===== config.mk =====
export PLATFORM = asap7
export DESIGN_NAME = avalon_seg_display_ctrl
export DESIGN_NICKNAME = d
export VERILOG_FILES = /design/src/rtl/avalon_seg_display_ctrl.sv
export SDC_FILE = /design/constraint.sdc
export NUM_CORES = 1
export LEC_CHECK = 0
export BUFFER_PORTS_ARGS = -buffer_cell BUFx2_ASAP7_75t_R
export CAP_MARGIN = 20
export CORE_MARGIN = 1
export CORE_UTILIZATION = 35
export CORNER = WC
export CTS_CLUSTER_DIAMETER = 25
export DETAILED_ROUTE_END_ITERATION = 10
export PLACE_DENSITY = 0.56
export SYNTH_ARGS = -nofsm -noshare
export SYNTH_HDL_FRONTEND = slang
export SYNTH_SLANG_ARGS = --single-unit

===== constraint.sdc =====
# times in ps, capacitances in fF
create_clock -name clk -period 670 [get_ports clk]
set_clock_uncertainty 15 [all_clocks]
set_input_delay 100.5 -clock clk [delete_from_list [all_inputs] [get_ports clk]]
set_output_delay 100.5 -clock clk [all_outputs]
set_load 5 [all_outputs]

===== src/rtl/avalon_seg_display_ctrl.sv =====
// Avalon-MM seven-segment display controller for DE1-SoC HEX digits.
// Per-digit hex/raw/blank/blink control with global PWM dimming.
module avalon_seg_display_ctrl #(
  parameter int NUM_SEGMENT = 6,
  parameter int CLK_FREQ_HZ = 50000000,
  parameter int BLINK_HZ    = 2,
  parameter int PWM_BITS    = 4,
  parameter int ACTIVE_LOW  = 1
) (
  input  logic                     clk,
  input  logic                     rst_n,
  input  logic [2:0]               avms_address_i,
  input  logic [3:0]               avms_byteenable_i,
  input  logic                     avms_write_i,
  input  logic [31:0]              avms_writedata_i,
  input  logic                     avms_read_i,
  output logic [31:0]              avms_readdata_o,
  output logic                     avms_readdatavalid_o,
  output logic [NUM_SEGMENT*7-1:0] segment_symbol_o
);

  localparam int PRESC_MAX = CLK_FREQ_HZ / (2 * BLINK_HZ);
  localparam int PW = (PRESC_MAX > 1) ? $clog2(PRESC_MAX) : 1;
  localparam logic [PW-1:0] PRESC_LAST = PW'(PRESC_MAX - 1);
  localparam logic [7:0] DIG_MASK =
    8'((9'd1 << NUM_SEGMENT) - 9'd1);
  localparam logic [31:0] NIB_MASK =
    32'((64'd1 << (4 * NUM_SEGMENT)) - 64'd1);
  localparam logic [6:0] SEG_OFF =
    (ACTIVE_LOW != 0) ? 7'h7F : 7'h00;
  localparam logic [PWM_BITS-1:0] BRIGHT_MAX = '1;

  // Control state is kept 8 digits wide; lanes above
  // NUM_SEGMENT are never written and stay at zero.
  logic [31:0]         digits_q, digits_d;
  logic [7:0]          raw_en_q, raw_en_d;
  logic [7:0]          blank_q, blank_d;
  logic [7:0]          blink_q, blink_d;
  logic [PWM_BITS-1:0] bright_q, bright_d;
  logic [7:0][6:0]     raw_q, raw_d;

  logic [PW-1:0]       presc_q, presc_d;
  logic                phase_q, phase_d;
  logic [PWM_BITS-1:0] pwm_q, pwm_d;

  logic [31:0]         rdata_q, rdata_d;
  logic                rvalid_q, rvalid_d;
  logic [NUM_SEGMENT*7-1:0] seg_q, seg_d;

  logic [31:0]         rd_view;
  logic [31:0]         wr_merged;
  logic                pwm_lit;
  logic [7:0]          dig_off;

  function automatic logic [6:0] hex_seg(
    input logic [3:0] h
  );
    logic [6:0] p;
    case (h)
      4'h0: p = 7'h3F;
      4'h1: p = 7'h06;
      4'h2: p = 7'h5B;
      4'h3: p = 7'h4F;
      4'h4: p = 7'h66;
      4'h5: p = 7'h6D;
      4'h6: p = 7'h7D;
      4'h7: p = 7'h07;
      4'h8: p = 7'h7F;
      4'h9: p = 7'h6F;
      4'hA: p = 7'h77;
      4'hB: p = 7'h7C;
      4'hC: p = 7'h39;
      4'hD: p = 7'h5E;
      4'hE: p = 7'h79;
      default: p = 7'h71;
    endcase
    return (ACTIVE_LOW != 0) ? ~p : p;
  endfunction

  always_comb begin
    rd_view = '0;
    unique case (avms_address_i)
      3'd0: rd_view = digits_q;
      3'd1: rd_view = {24'd0, raw_en_q};
      3'd2: rd_view = {24'd0, blank_q};
      3'd3: rd_view = {24'd0, blink_q};
      3'd4: rd_view = 32'(bright_q);
      3'd5: rd_view = {1'b0, raw_q[3], 1'b0, raw_q[2],
                       1'b0, raw_q[1], 1'b0, raw_q[0]};
      3'd6: rd_view = {1'b0, raw_q[7], 1'b0, raw_q[6],
                       1'b0, raw_q[5], 1'b0, raw_q[4]};
      3'd7: rd_view = {16'd0, 8'(NUM_SEGMENT),
                       7'd0, phase_q};
    endcase
  end

  // Disabled byte lanes keep the current register contents.
  always_comb begin
    wr_merged = '0;
    for (int b = 0; b < 4; b++) begin
      wr_merged[8*b +: 8] = avms_byteenable_i[b]
        ? avms_writedata_i[8*b +: 8]
        : rd_view[8*b +: 8];
    end
  end

  always_comb begin
    digits_d = digits_q;
    raw_en_d = raw_en_q;
    blank_d  = blank_q;
    blink_d  = blink_q;
    bright_d = bright_q;
    raw_d    = raw_q;
    if (avms_write_i) begin
      unique case (avms_address_i)
        3'd0: digits_d = wr_merged & NIB_MASK;
        3'd1: raw_en_d = wr_merged[7:0] & DIG_MASK;
        3'd2: blank_d  = wr_merged[7:0] & DIG_MASK;
        3'd3: blink_d  = wr_merged[7:0] & DIG_MASK;
        3'd4: bright_d = wr_merged[PWM_BITS-1:0];
        3'd5: begin
          for (int i = 0; i < 4; i++) begin
            raw_d[i] = DIG_MASK[i]
              ? wr_merged[8*i +: 7] : 7'd0;
          end
        end
        3'd6: begin
          for (int i = 0; i < 4; i++) begin
            raw_d[i+4] = DIG_MASK[i+4]
              ? wr_merged[8*i +: 7] : 7'd0;
          end
        end
        default: ;
      endcase
    end
  end

  always_comb begin
    presc_d = presc_q + PW'(1);
    phase_d = phase_q;
    if (presc_q == PRESC_LAST) begin
      presc_d = '0;
      phase_d = ~phase_q;
    end
    pwm_d = pwm_q + PWM_BITS'(1);
  end

  always_comb begin
    rvalid_d = avms_read_i;
    rdata_d  = avms_read_i ? rd_view : rdata_q;
  end

  always_comb begin
    pwm_lit = (bright_q == BRIGHT_MAX) || (pwm_q < bright_q);
    dig_off = blank_q | (blink_q & {8{phase_q}})
            | {8{~pwm_lit}};
    seg_d = '0;
    for (int i = 0; i < NUM_SEGMENT; i++) begin
      unique case (1'b1)
        dig_off[i]:
          seg_d[7*i +: 7] = SEG_OFF;
        (!dig_off[i] && raw_en_q[i]):
          seg_d[7*i +: 7] = raw_q[i];
        default:
          seg_d[7*i +: 7] = hex_seg(digits_q[4*i +: 4]);
      endcase
    end
  end

  always_ff @(posedge clk or negedge rst_n) begin
    if (!rst_n) begin
      digits_q <= '0;
      raw_en_q <= '0;
      blank_q  <= '0;
      blink_q  <= '0;
      bright_q <= BRIGHT_MAX;
      raw_q    <= '0;
      presc_q  <= '0;
      phase_q  <= 1'b0;
      pwm_q    <= '0;
      rdata_q  <= '0;
      rvalid_q <= 1'b0;
      seg_q    <= {NUM_SEGMENT{SEG_OFF}};
    end else begin
      digits_q <= digits_d;
      raw_en_q <= raw_en_d;
      blank_q  <= blank_d;
      blink_q  <= blink_d;
      bright_q <= bright_d;
      raw_q    <= raw_d;
      presc_q  <= presc_d;
      phase_q  <= phase_d;
      pwm_q    <= pwm_d;
      rdata_q  <= rdata_d;
      rvalid_q <= rvalid_d;
      seg_q    <= seg_d;
    end
  end

  assign avms_readdata_o      = rdata_q;
  assign avms_readdatavalid_o = rvalid_q;
  assign segment_symbol_o     = seg_q;

endmodule


Yosys cells after proc, flatten, opt, wreduce, memory -nomap -nowiden
Memory sizes are Yosys's and may differ from the RTL's.
Index checks and enable logic that the tools add are counted.
- memory bits (writable): 0
- bits in latches: 0
- output and inout port bits: 75
- memories kept: 6
- register bits: 192
- logic and storage cells: 91
- ROM bits: 672
- input bits: 43
- memories (memory ; depth ; bits a word ; read ports ; clocked after memory_dff ; wr ports ; RTL line ; RTL):
    (name not given) ; 16 ; 7 ; 1 ; 0 ; 0 ; 59 ; case (h)
    (name not given) ; 16 ; 7 ; 1 ; 0 ; 0 ; 59 ;
    (name not given) ; 16 ; 7 ; 1 ; 0 ; 0 ; 59 ;
    (name not given) ; 16 ; 7 ; 1 ; 0 ; 0 ; 59 ;
    (name not given) ; 16 ; 7 ; 1 ; 0 ; 0 ; 59 ;
    (name not given) ; 16 ; 7 ; 1 ; 0 ; 0 ; 59 ;
- add/subtract/negate cells: 2
- shift operators: 0
- bitwise gates (word level): 11
- reduce and logical (&&, ||, !) cells: 27
- magnitude comparators: 1
- equality and inequality tests: 9
- multiplexer cells: 18
- multiply operators: 0
- divide/modulo/power cells: 0
- operators by type and width (operator ; count):
    32-bit one-hot mux with 8 select lines ; 1
    7-bit one-hot mux with 2 select lines ; 6
    7-bit two-way mux ; 7
    7-bit NOT ; 6
    24-bit by 1-bit adder with 24-bit output, second input constant ; 1
    24-bit == test, second input constant ; 1
    24-bit two-way mux ; 1
    8-bit two-way mux ; 3
    2-bit AND reduction ; 7
    3-bit == test, second input constant ; 4
    6-bit OR ; 2
    2-bit OR reduction ; 6
    6-bit bitwise AND ; 1
    3-bit by 2-bit == test with 1-bit output, second input constant ; 2
    1-bit logical AND ; 6
    1-bit logical NOT ; 6
    4-bit by 1-bit adder with 4-bit output, second input constant ; 1
    4-bit == test, second input constant ; 1
    4-bit < comparator ; 1
    3-bit by 1-bit == test with 1-bit output, second input constant ; 1
    3-bit logical NOT ; 1
    1-bit NOT ; 2
    1-bit logical OR ; 1

Depth between registers and ports, before layout
Gate-level depths: netlist of run 1.
- depth after elaboration: 10
- depth in mapped cells: 9

Worst setup path after synthesis of run 1
Ideal clock, no wire load.
- path kind: flip-flop to flip-flop
- from: register presc_q[0]
- to: register presc_q[18]
- data arrival time: 433.7 ps
- required time: 620.0 ps
- path slack: 186.3 ps
- library setup time: 35.0 ps
- buffers on the path: 1
- cell stages (with the launch flop): 7
- cells stage by stage: DFFASRHQNx1 > OR5x1 > OR4x1 > BUFx6f > OR5x1 > NAND2x1 > AND3x2
- word-level cells in the longest chain between the ends: 2
- elaborated cells on any way between the ends: 3
- those cells by class: 1 x add/sub; 1 x eq/ne; 1 x mux
- ends and longest elaborated chain (item ; RTL line ; RTL):
    start, declared ; 42 ; logic [PW-1:0] presc_q, presc_d;
    start signal, assigned ; 191 ; presc_q <= presc_d;
    24-bit by 1-bit adder with 24-bit output / 24-bit == test (equally long branches) ; 139, 141 ;
    24-bit two-way mux * ; 141 ; if (presc_q == PRESC_LAST) begin
    named net presc_d[18] ; 42 ;
The timed path passes the listed nets; every way through them passes the cells marked *.
A chain may end at the register's enable or synchronous reset.

Worst setup path in the final report of run 1
- from: register pwm_q[1]
- to: register seg_q[15], in the netlist segment_symbol_o[15]
- word-level cells in the longest chain between the ends: 7
- ends and longest elaborated chain (item ; RTL line ; RTL):
    start, declared ; 44 ; logic [PWM_BITS-1:0] pwm_q, pwm_d;
    start signal, assigned ; 193 ; pwm_q <= pwm_d;
    4-bit < comparator * ; 154 ; pwm_lit = (bright_q == BRIGHT_MAX) || (pwm_q < bright_q);
    1-bit logical OR * ; 154 ;
    1-bit NOT * ; 156 ; | {8{~pwm_lit}};
    6-bit OR * ; 156 ;
    1-bit logical NOT ; 162 ; (!dig_off[i] && raw_en_q[i]):
    1-bit logical AND ; 162 ;
    7-bit one-hot mux with 2 select lines * ; 159 ; unique case (1'b1)
    named net seg_d[15] ; 48 ; logic [NUM_SEGMENT*7-1:0] seg_q, seg_d;
    end signal, assigned ; 183 ; seg_q <= {NUM_SEGMENT{SEG_OFF}};
    end signal, assigned ; 196 ; seg_q <= seg_d;
    end, declared ; 48 ;
Marks and branches as above.

==> summary.txt, run 1 <==
Status
  – Status: completed

Pwr
  – Max IR drop VDD: 2.14 mV
  – Pwr/cell area: ~5100 nW/um2
  – Pleak: between 1500 and 2000 nW
  – Sw Ratio: ~38%
  – Int Power: between 0.5 and 0.6 mW
  – Pwr Total: 0.916 mW
  – Sequential cell fraction of total power: approximately two fifths
  – Switching Power: about 0.35 mW
  – Power share of the combinational group: 37.6%
  – Clock power share: 22.3%

Yosys
  – Area leader, netlist: DFFASRHQNx1
  – Largest family of logic cells by synthesized area: simple AND/OR/NAND/NOR gates
  – Simple-gate portion of the synthesized area: approximately 23%
  – Compound-Gate Fraction of Synth Area: approximately a fifth
  – Synth area leaders: DFFASRHQNx1, AO21x1, NOR2x1
  – Most common cell in the synthesized netlist: DFFASRHQNx1
  – Gate Count Post-Synth: around 1100
  – Xor and xnor fraction of the mapped netlist area: 2.34%
  – Yosys reg bits: 191
  – Fraction of the yosys area taken by sequential cells: a little under half
  – Mean Syn Cell Area: 0.138 um2
  – Synth top area share: between 40% and 50%
  – Adder-cell share of the synthesized area: less than 1%
  – Cell variety after synth: 40
  – Most common library cells after synthesis: DFFASRHQNx1, INVx1, AO21x1, NOR2x1, BUFx2
  – Yosys warnings: 1
  – Cell Area, Synth: 158 um2
  – Post-synth ARST share: 100%
  – Dominant synthesized flop cell: DFFASRHQNx1

Worst setup path
  – Worst r2r dst: segment_symbol_o[15]
  – Worst path required time: 750 ps
  – Slowest CP cell: DFFASRHQNx1
  – CP startpoint: pwm_q[1]
  – Critical path's most frequent cell: OR3x1
  – Worst reg-to-reg path cell count: 6
  – Element type at the critical path start: flip-flop
  – Worst Setup EP: segment_symbol_o[15]
  – Critical path depth in cells: 6
  – CP Capture Type: flip-flop
  – Max stage delay on crit path: 118 ps
  – R2r setup slk: 137 ps
  – Crit path max-delay family: compound AO/OA/AOI/OAI gates
  – Critical path, cell by cell: OR3x1 > AO21x1 > OA211x2 > AOI21x1 > BUFx2 > OR3x1
  – Buf/Inv on CP: 1
  – Critical R2R Launch: pwm_q[1]
  – Crit path kind: flip-flop to flip-flop
  – Worst Path Max Fanout: 10
  – Crit path DAT: 613 ps

Clock tree
  – CTS tree: built
  – Post_cts resized: 0
  – Clk Latency, worst-skew pair: 130 ps
  – Clock root cell: BUFx4
  – Clk sinks: 191
  – Worst-path clk slew: 27 ps
  – Post-CTS setup buffer count: 0
  – Number of CTS-inserted buffers: 17
  – Post-CTS Hold Buffers: 8
  – H-tree depth: 4
  – CTS Buffer Depth: 2

STA
  – Setup violations, final: 0
  – Period minus WS final: 533 ps
  – Rel. slew slack: 29.5%
  – Worst-margin pin slew: 226 ps
  – RSZ-0062 raised after global routing: false
  – Fin crit share: about four fifths
  – Fin. max-slew vios: 0
  – Total negative setup slack: 0 ps
  – Fmax: 1880 MHz
  – Final Hold Violating Endpoints: 0

Final layout
  – Antenna Diode Count: 0
  – Finished Layout Cells: 1590
  – Layout area overhead: 14.6%
  – Layout cell share with drive strength beyond 1: 25.9%
  – Util after Layout: 40.6%
  – Final #Nets: roughly 1500

Placed design
  – IO Port Bufs: 115
  – Placed Cells: between 1500 and 2000
  – DP Wirelength: 2610 um
  – Routability Congestion: 0.551

Flow run
  – Max Cap Viol: 0

Floorplan
  – Die ar.: 541 um2
  – DIE WIDTH: roughly 23 um
  – Row count: 78
  – Die height: 23.3 um
  – Initial Util: ~35%
  – I/O pins: 118
  – Core ar.: 447 um2

Route
  – Vias after detailed routing: around 11000
  – Vias per cell: around 7.2
  – Drt total wl: 3600 um
  – Wire length per cell: 2.26 um
  – Final ANT Viol Nets: 0
  – Drt pass-1 iters: 4
  – DRC: 0
  – Initial DRC count: 225

Worst hold path
  – Worst min-delay path startpoint: avms_byteenable_i[3]
  – Hold Path Class: primary input to flip-flop

GRT
  – Number of global-route vias before repair: 9972
  – Largest net degree at the start of global routing: 67
  – Global-route wire length before repair: 5440 um
  – Gr usage total: 7.98%
  – Grt total ovfl: 0
-- worst min-delay path by stage --
| stage | slack (ps) | end | cells past startpoint |
|---|---|---|---|
| after floorplan | 43 | bright_q[0] | 0 |
| after global placement | 67 | avms_readdata_o[7] | 1 |
| after detailed placement | 68 | avms_readdata_o[7] | 1 |
| after CTS | 0.03 | raw_q[21] | 3 |
| after global routing | 2 | raw_q[23] | 3 |
| final | 9 | raw_q[21] | 3 |
-- flip-flops by register name (all words and copies together) (netlist names) --
register / flops
avms_readdata_o: 31
avms_readdatavalid_o: 1
blank_q: 6
blink_q: 6
bright_q: 4
digits_q: 24
phase_q: 1
presc_q: 24
pwm_q: 4
raw_en_q: 6
raw_q: 42
segment_symbol_o: 42
-- power by group through the flow --
stage	logic (mW)	clock network [mW]	registers, mW
finish	0.344	0.204	0.368
global route	0.362	0.217	0.373
CTS	0.346	0.208	0.368
detailed placement	0.344	0	0.373
global placement	0.343	0	0.373
floorplan	0.304	0	0.339
-- placed cells by master (no fill, tap or decap), types with 8 or more instances in the layout --
cell type    instances
AND3x1              34
AO21x1             103
NAND2x1             73
AND2x2              41
OA211x2             26
TIEHIx1            191
OA21x2              57
AOI21x1             31
AND4x1              10
DFFASRHQNx1        191
OR4x1               41
INVx1              139
OAI21x1             23
OA22x2               8
BUFx2              150
AO32x1               8
OR3x1               73
OR2x2               12
NOR2x1             103
XOR2x2              16
OAI22x1             26
BUFx10              17
-- layer usage --
| layer | wire, um | GRT usage, % | up-vias |
|---|---|---|---|
| M7 | 0 | 0 | - |
| M6 | 0 | 0 | 0 |
| M5 | 58 | 1.24 | 0 |
| M4 | 268 | 1.94 | 89 |
| M3 | 1840 | 16.5 | 583 |
| M2 | 1430 | 19.2 | 6511 |
| M1 | - | - | 4212 |
-- stage by stage --
stage / cell area, um2 / hold slack (ps) / setup slack, ps
3_5_place_dp: 175 / 68.1 / 107
5_1_grt: 181 / 2.18 / 119
2_1_floorplan: 167 / 42.7 / 186
3_3_place_gp: 175 / 67.1 / 105
6_report: 181 / 9.35 / 137
4_1_cts: 181 / 0.0285 / 135
-- tightest hold or removal path, stage by stage --
cell	delay, ps
BUFx2	28
AND3x1	23
AO21x1	26
-- cells by family (layout without fill, tap and decap cells) --
group                    after synthesis  count (layout)
AND/OR/NAND/NOR                      397             397
adder cells (fa/ha/maj)                6               6
other                                  2             192
XOR/XNOR                              23              23
buffers and inverters                228             327
flip-flops                           191             191
AO/OA/AOI/OAI                        298             298
-- area by class of cell --
cell class	count	area, um2
clock inverters	8	0.671
well taps	156	4.55
multi-input cells	724	73.1
repair buffers	157	11.8
flip-flops and latches	191	72.4
fillers	2302	266
tie cells	192	8.40
clock buffers	22	4.27
inverters	140	6.14
(Power assumes the default switching activity.)
==> inputs of run 2 (changes only) <==
--- a/config.mk
+++ b/config.mk
@@ -12,7 +12,7 @@
 export CORNER = WC
 export CTS_CLUSTER_DIAMETER = 25
 export DETAILED_ROUTE_END_ITERATION = 10
-export PLACE_DENSITY = 0.56
+export PLACE_DENSITY = 0.58
 export SYNTH_ARGS = -nofsm -noshare
 export SYNTH_HDL_FRONTEND = slang
 export SYNTH_SLANG_ARGS = --single-unit
==> constraint.sdc (replaced) <==
# times in ps, capacitances in fF
create_clock -name clk -period 477 [get_ports clk]
set_clock_uncertainty 15 [all_clocks]
set_input_delay 71.55 -clock clk [delete_from_list [all_inputs] [get_ports clk]]
set_output_delay 71.55 -clock clk [all_outputs]
set_load 5 [all_outputs]
==> run 2 against run 1 <==
  * Flip-flop and latch count did not move
  * Final cell count increased by 6.6%
  * Total power increased by 43%
  * Combinational power rose by 52%
  * Utilization increased by 2.1 points
  * Non-clock buffer count is 103 higher
  * Hold slack worse by 3.3 ps
  * Sequential power is 34% higher
  * Critical path depth fell by 1
  * Largest cell class unchanged
==> summary.txt, run 2 (synthesized netlist as in run 1, its figures left out) <==
Worst setup path
  – Worst reg-to-reg path cell count: 5
  – Worst Path Max Fanout: 8
  – Max stage delay on crit path: approximately 95 ps
  – Worst r2r dst: presc_q[22]
  – Slowest CP cell: DFFASRHQNx1
  – CP Capture Type: flip-flop
  – Worst path required time: 559 ps
  – Crit path DAT: 545 ps
  – Buf/Inv on CP: 0
  – R2r setup slk: 14 ps
  – Critical path, cell by cell: OR5x1 > OR4x2 > OR4x1 > OR2x2 > XOR2x1
  – Element type at the critical path start: flip-flop
  – Crit path max-delay family: simple AND/OR/NAND/NOR gates
  – Crit path kind: flip-flop to flip-flop
  – Critical R2R Launch: presc_q[3]

Floorplan
  – I/O pins: 118
  – Core ar.: 447 um2
  – DIE WIDTH: between 20 and 25 um
  – Row count: 78
  – Initial Util: 35.4%
  – Die ar.: about 540 um2
  – Die height: 23.3 um

Route
  – Initial DRC count: 281
  – M2 wire length: between 1000 and 1500 um
  – Vias after detailed routing: 11700
  – DRC: 0
  – M3 routed WL: 1930 um
  – Drt pass-1 iters: 4
  – M4 routed WL: around 260 um
  – Drt total wl: 3720 um
  – Wire length per cell: around 2.2 um
  – Final ANT Viol Nets: 0
  – Vias per cell: 6.93

STA
  – Total negative setup slack: 0 ps
  – Period minus WS final: roughly 460 ps
  – RSZ-0062 raised after global routing: false
  – Fin. max-slew vios: 0
  – Rel. slew slack: between 40% and 50%
  – Worst-margin pin slew: 186 ps
  – Fin crit share: 97.0%
  – Final Hold Violating Endpoints: 0
  – Fmax: about 2200 MHz
  – Setup violations, final: 0

Clock tree
  – Clock root cell: BUFx4
  – Clk sinks: 191
  – Number of CTS-inserted buffers: 17
  – Clk Latency, worst-skew pair: 135 ps
  – Post-CTS setup buffer count: 0
  – CTS Buffer Depth: 2
  – Worst-path clk slew: 29 ps
  – H-tree depth: 4
  – CTS tree: built

Worst hold path
  – Hold Path Class: primary input to flip-flop
  – Worst min-delay path startpoint: avms_writedata_i[14]
  – Hold Path Cell Cnt: 5
  – Hold Path Sink: raw_q[13]

Final layout
  – Commonest cells after routing, fill and taps aside: BUFx2, DFFASRHQNx1, TIEHIx1, INVx1
  – Fillers: approximately 2400
  – Layout cell share with drive strength beyond 1: 31.0%
  – Layout area overhead: 20.5%
  – Final #Nets: roughly 1600
  – Commonest non-fill, non-tap cell in the layout: BUFx2
  – Antenna Diode Count: 0

Pwr
  – Pwr Total: 1.31 mW
  – Pleak: 1800 nW
  – Max IR drop VDD: between 3 and 4 mV
  – Pwr/cell area: 6880 nW/um2

Status
  – Status: completed

GRT
  – Grt total ovfl: 0
  – Number of global-route vias before repair: 10600
  – Global-route wire length before repair: between 5000 and 6000 um
  – Largest net degree at the start of global routing: 59
  – Gr usage total: 8.37%

Placed design
  – Routability Congestion: 0.564
  – IO Port Bufs: ~120
  – DP Wirelength: about 2700 um

Flow run
  – Max Cap Viol: 0
[run 2: cell count changes in the layout (fill, tap and decap cells not counted)]
cell and change:
BUFx10 +1, BUFx2 +86, BUFx3 +6, BUFx5 -1, BUFx6f +12, BUFx8 -2
CKINVDCx6p67 +3, INVx3 -4, INVx4 +2, INVx5 +1, INVx6 +1, OR4x1 -1
OR4x2 +1
[run 2: routing by layer]
layer	up-vias	track usage, %	share of wire [%]
M7	-	0	0
M3	550	17.5	52
M2	6680	19.5	39
M5	0	2.00	2.2
M1	4421	-	-
M6	0	0	0
M4	91	1.72	6.9
[run 2: cell type report]
| type | count | area [um2] | share of cell area (%) |
|---|---|---|---|
| clock buffer | 21 | 4.02 | 2.11 |
| clock inverter | 11 | 1.82 | 0.955 |
| inverter | 140 | 6.14 | 3.22 |
| multi-input combinational | 724 | 73.1 | 38.3 |
| sequential | 191 | 72.4 | 37.9 |
| tap | 156 | 4.55 | 2.38 |
| tie | 192 | 8.40 | 4.40 |
| timing repair buffer | 260 | 20.3 | 10.7 |
[run 2: how the worst max path moves through the flow]
stage,startpoint,to,slack [ps],cells after the start
after floorplan,presc_q[1],presc_q[20],5,7
after global placement,presc_q[3],presc_q[18],13,5
after detailed placement,presc_q[8],presc_q[22],12,5
after CTS,presc_q[3],presc_q[18],7,5
after global routing,presc_q[3],presc_q[18],3,5
final,presc_q[3],presc_q[22],14,5
[run 2: worst register-to-register path, delay by kind of cell, from the launching register on]
kind	cells	stage delay (ps)
flops	1	95
xor+xnor	1	18
simple gates	4	302
[run 2: power breakdown]
group	switching [mW]	internal, mW	leakage, nW
logic	0.284	0.239	1240
registers	0.0713	0.422	454
clock network	0.147	0.149	102
total	0.502	0.810	1800
[run 2: repair_timing]
item,in CTS,in global routing
endpoints found under the hold margin,99,10
hold buffers,46,7
setup endpoints to repair,0,2
[run 2: per-stage QoR]
step | hold slack [ps] | instances | cell area [um2] | util (%) | setup slack (ps)
2_1_floorplan | 13.7 | 1335 | 167 | - | 5.06
3_3_place_gp | 67.3 | 1610 | 181 | 40.5 | 12.8
3_5_place_dp | 68.1 | 1610 | 181 | 40.5 | 12.2
4_1_cts | 0.224 | 1688 | 190 | 42.6 | 7.02
5_1_grt | 0.0630 | 1695 | 191 | 42.7 | 3.41
6_report | 6.04 | 1695 | 191 | 42.7 | 14.3
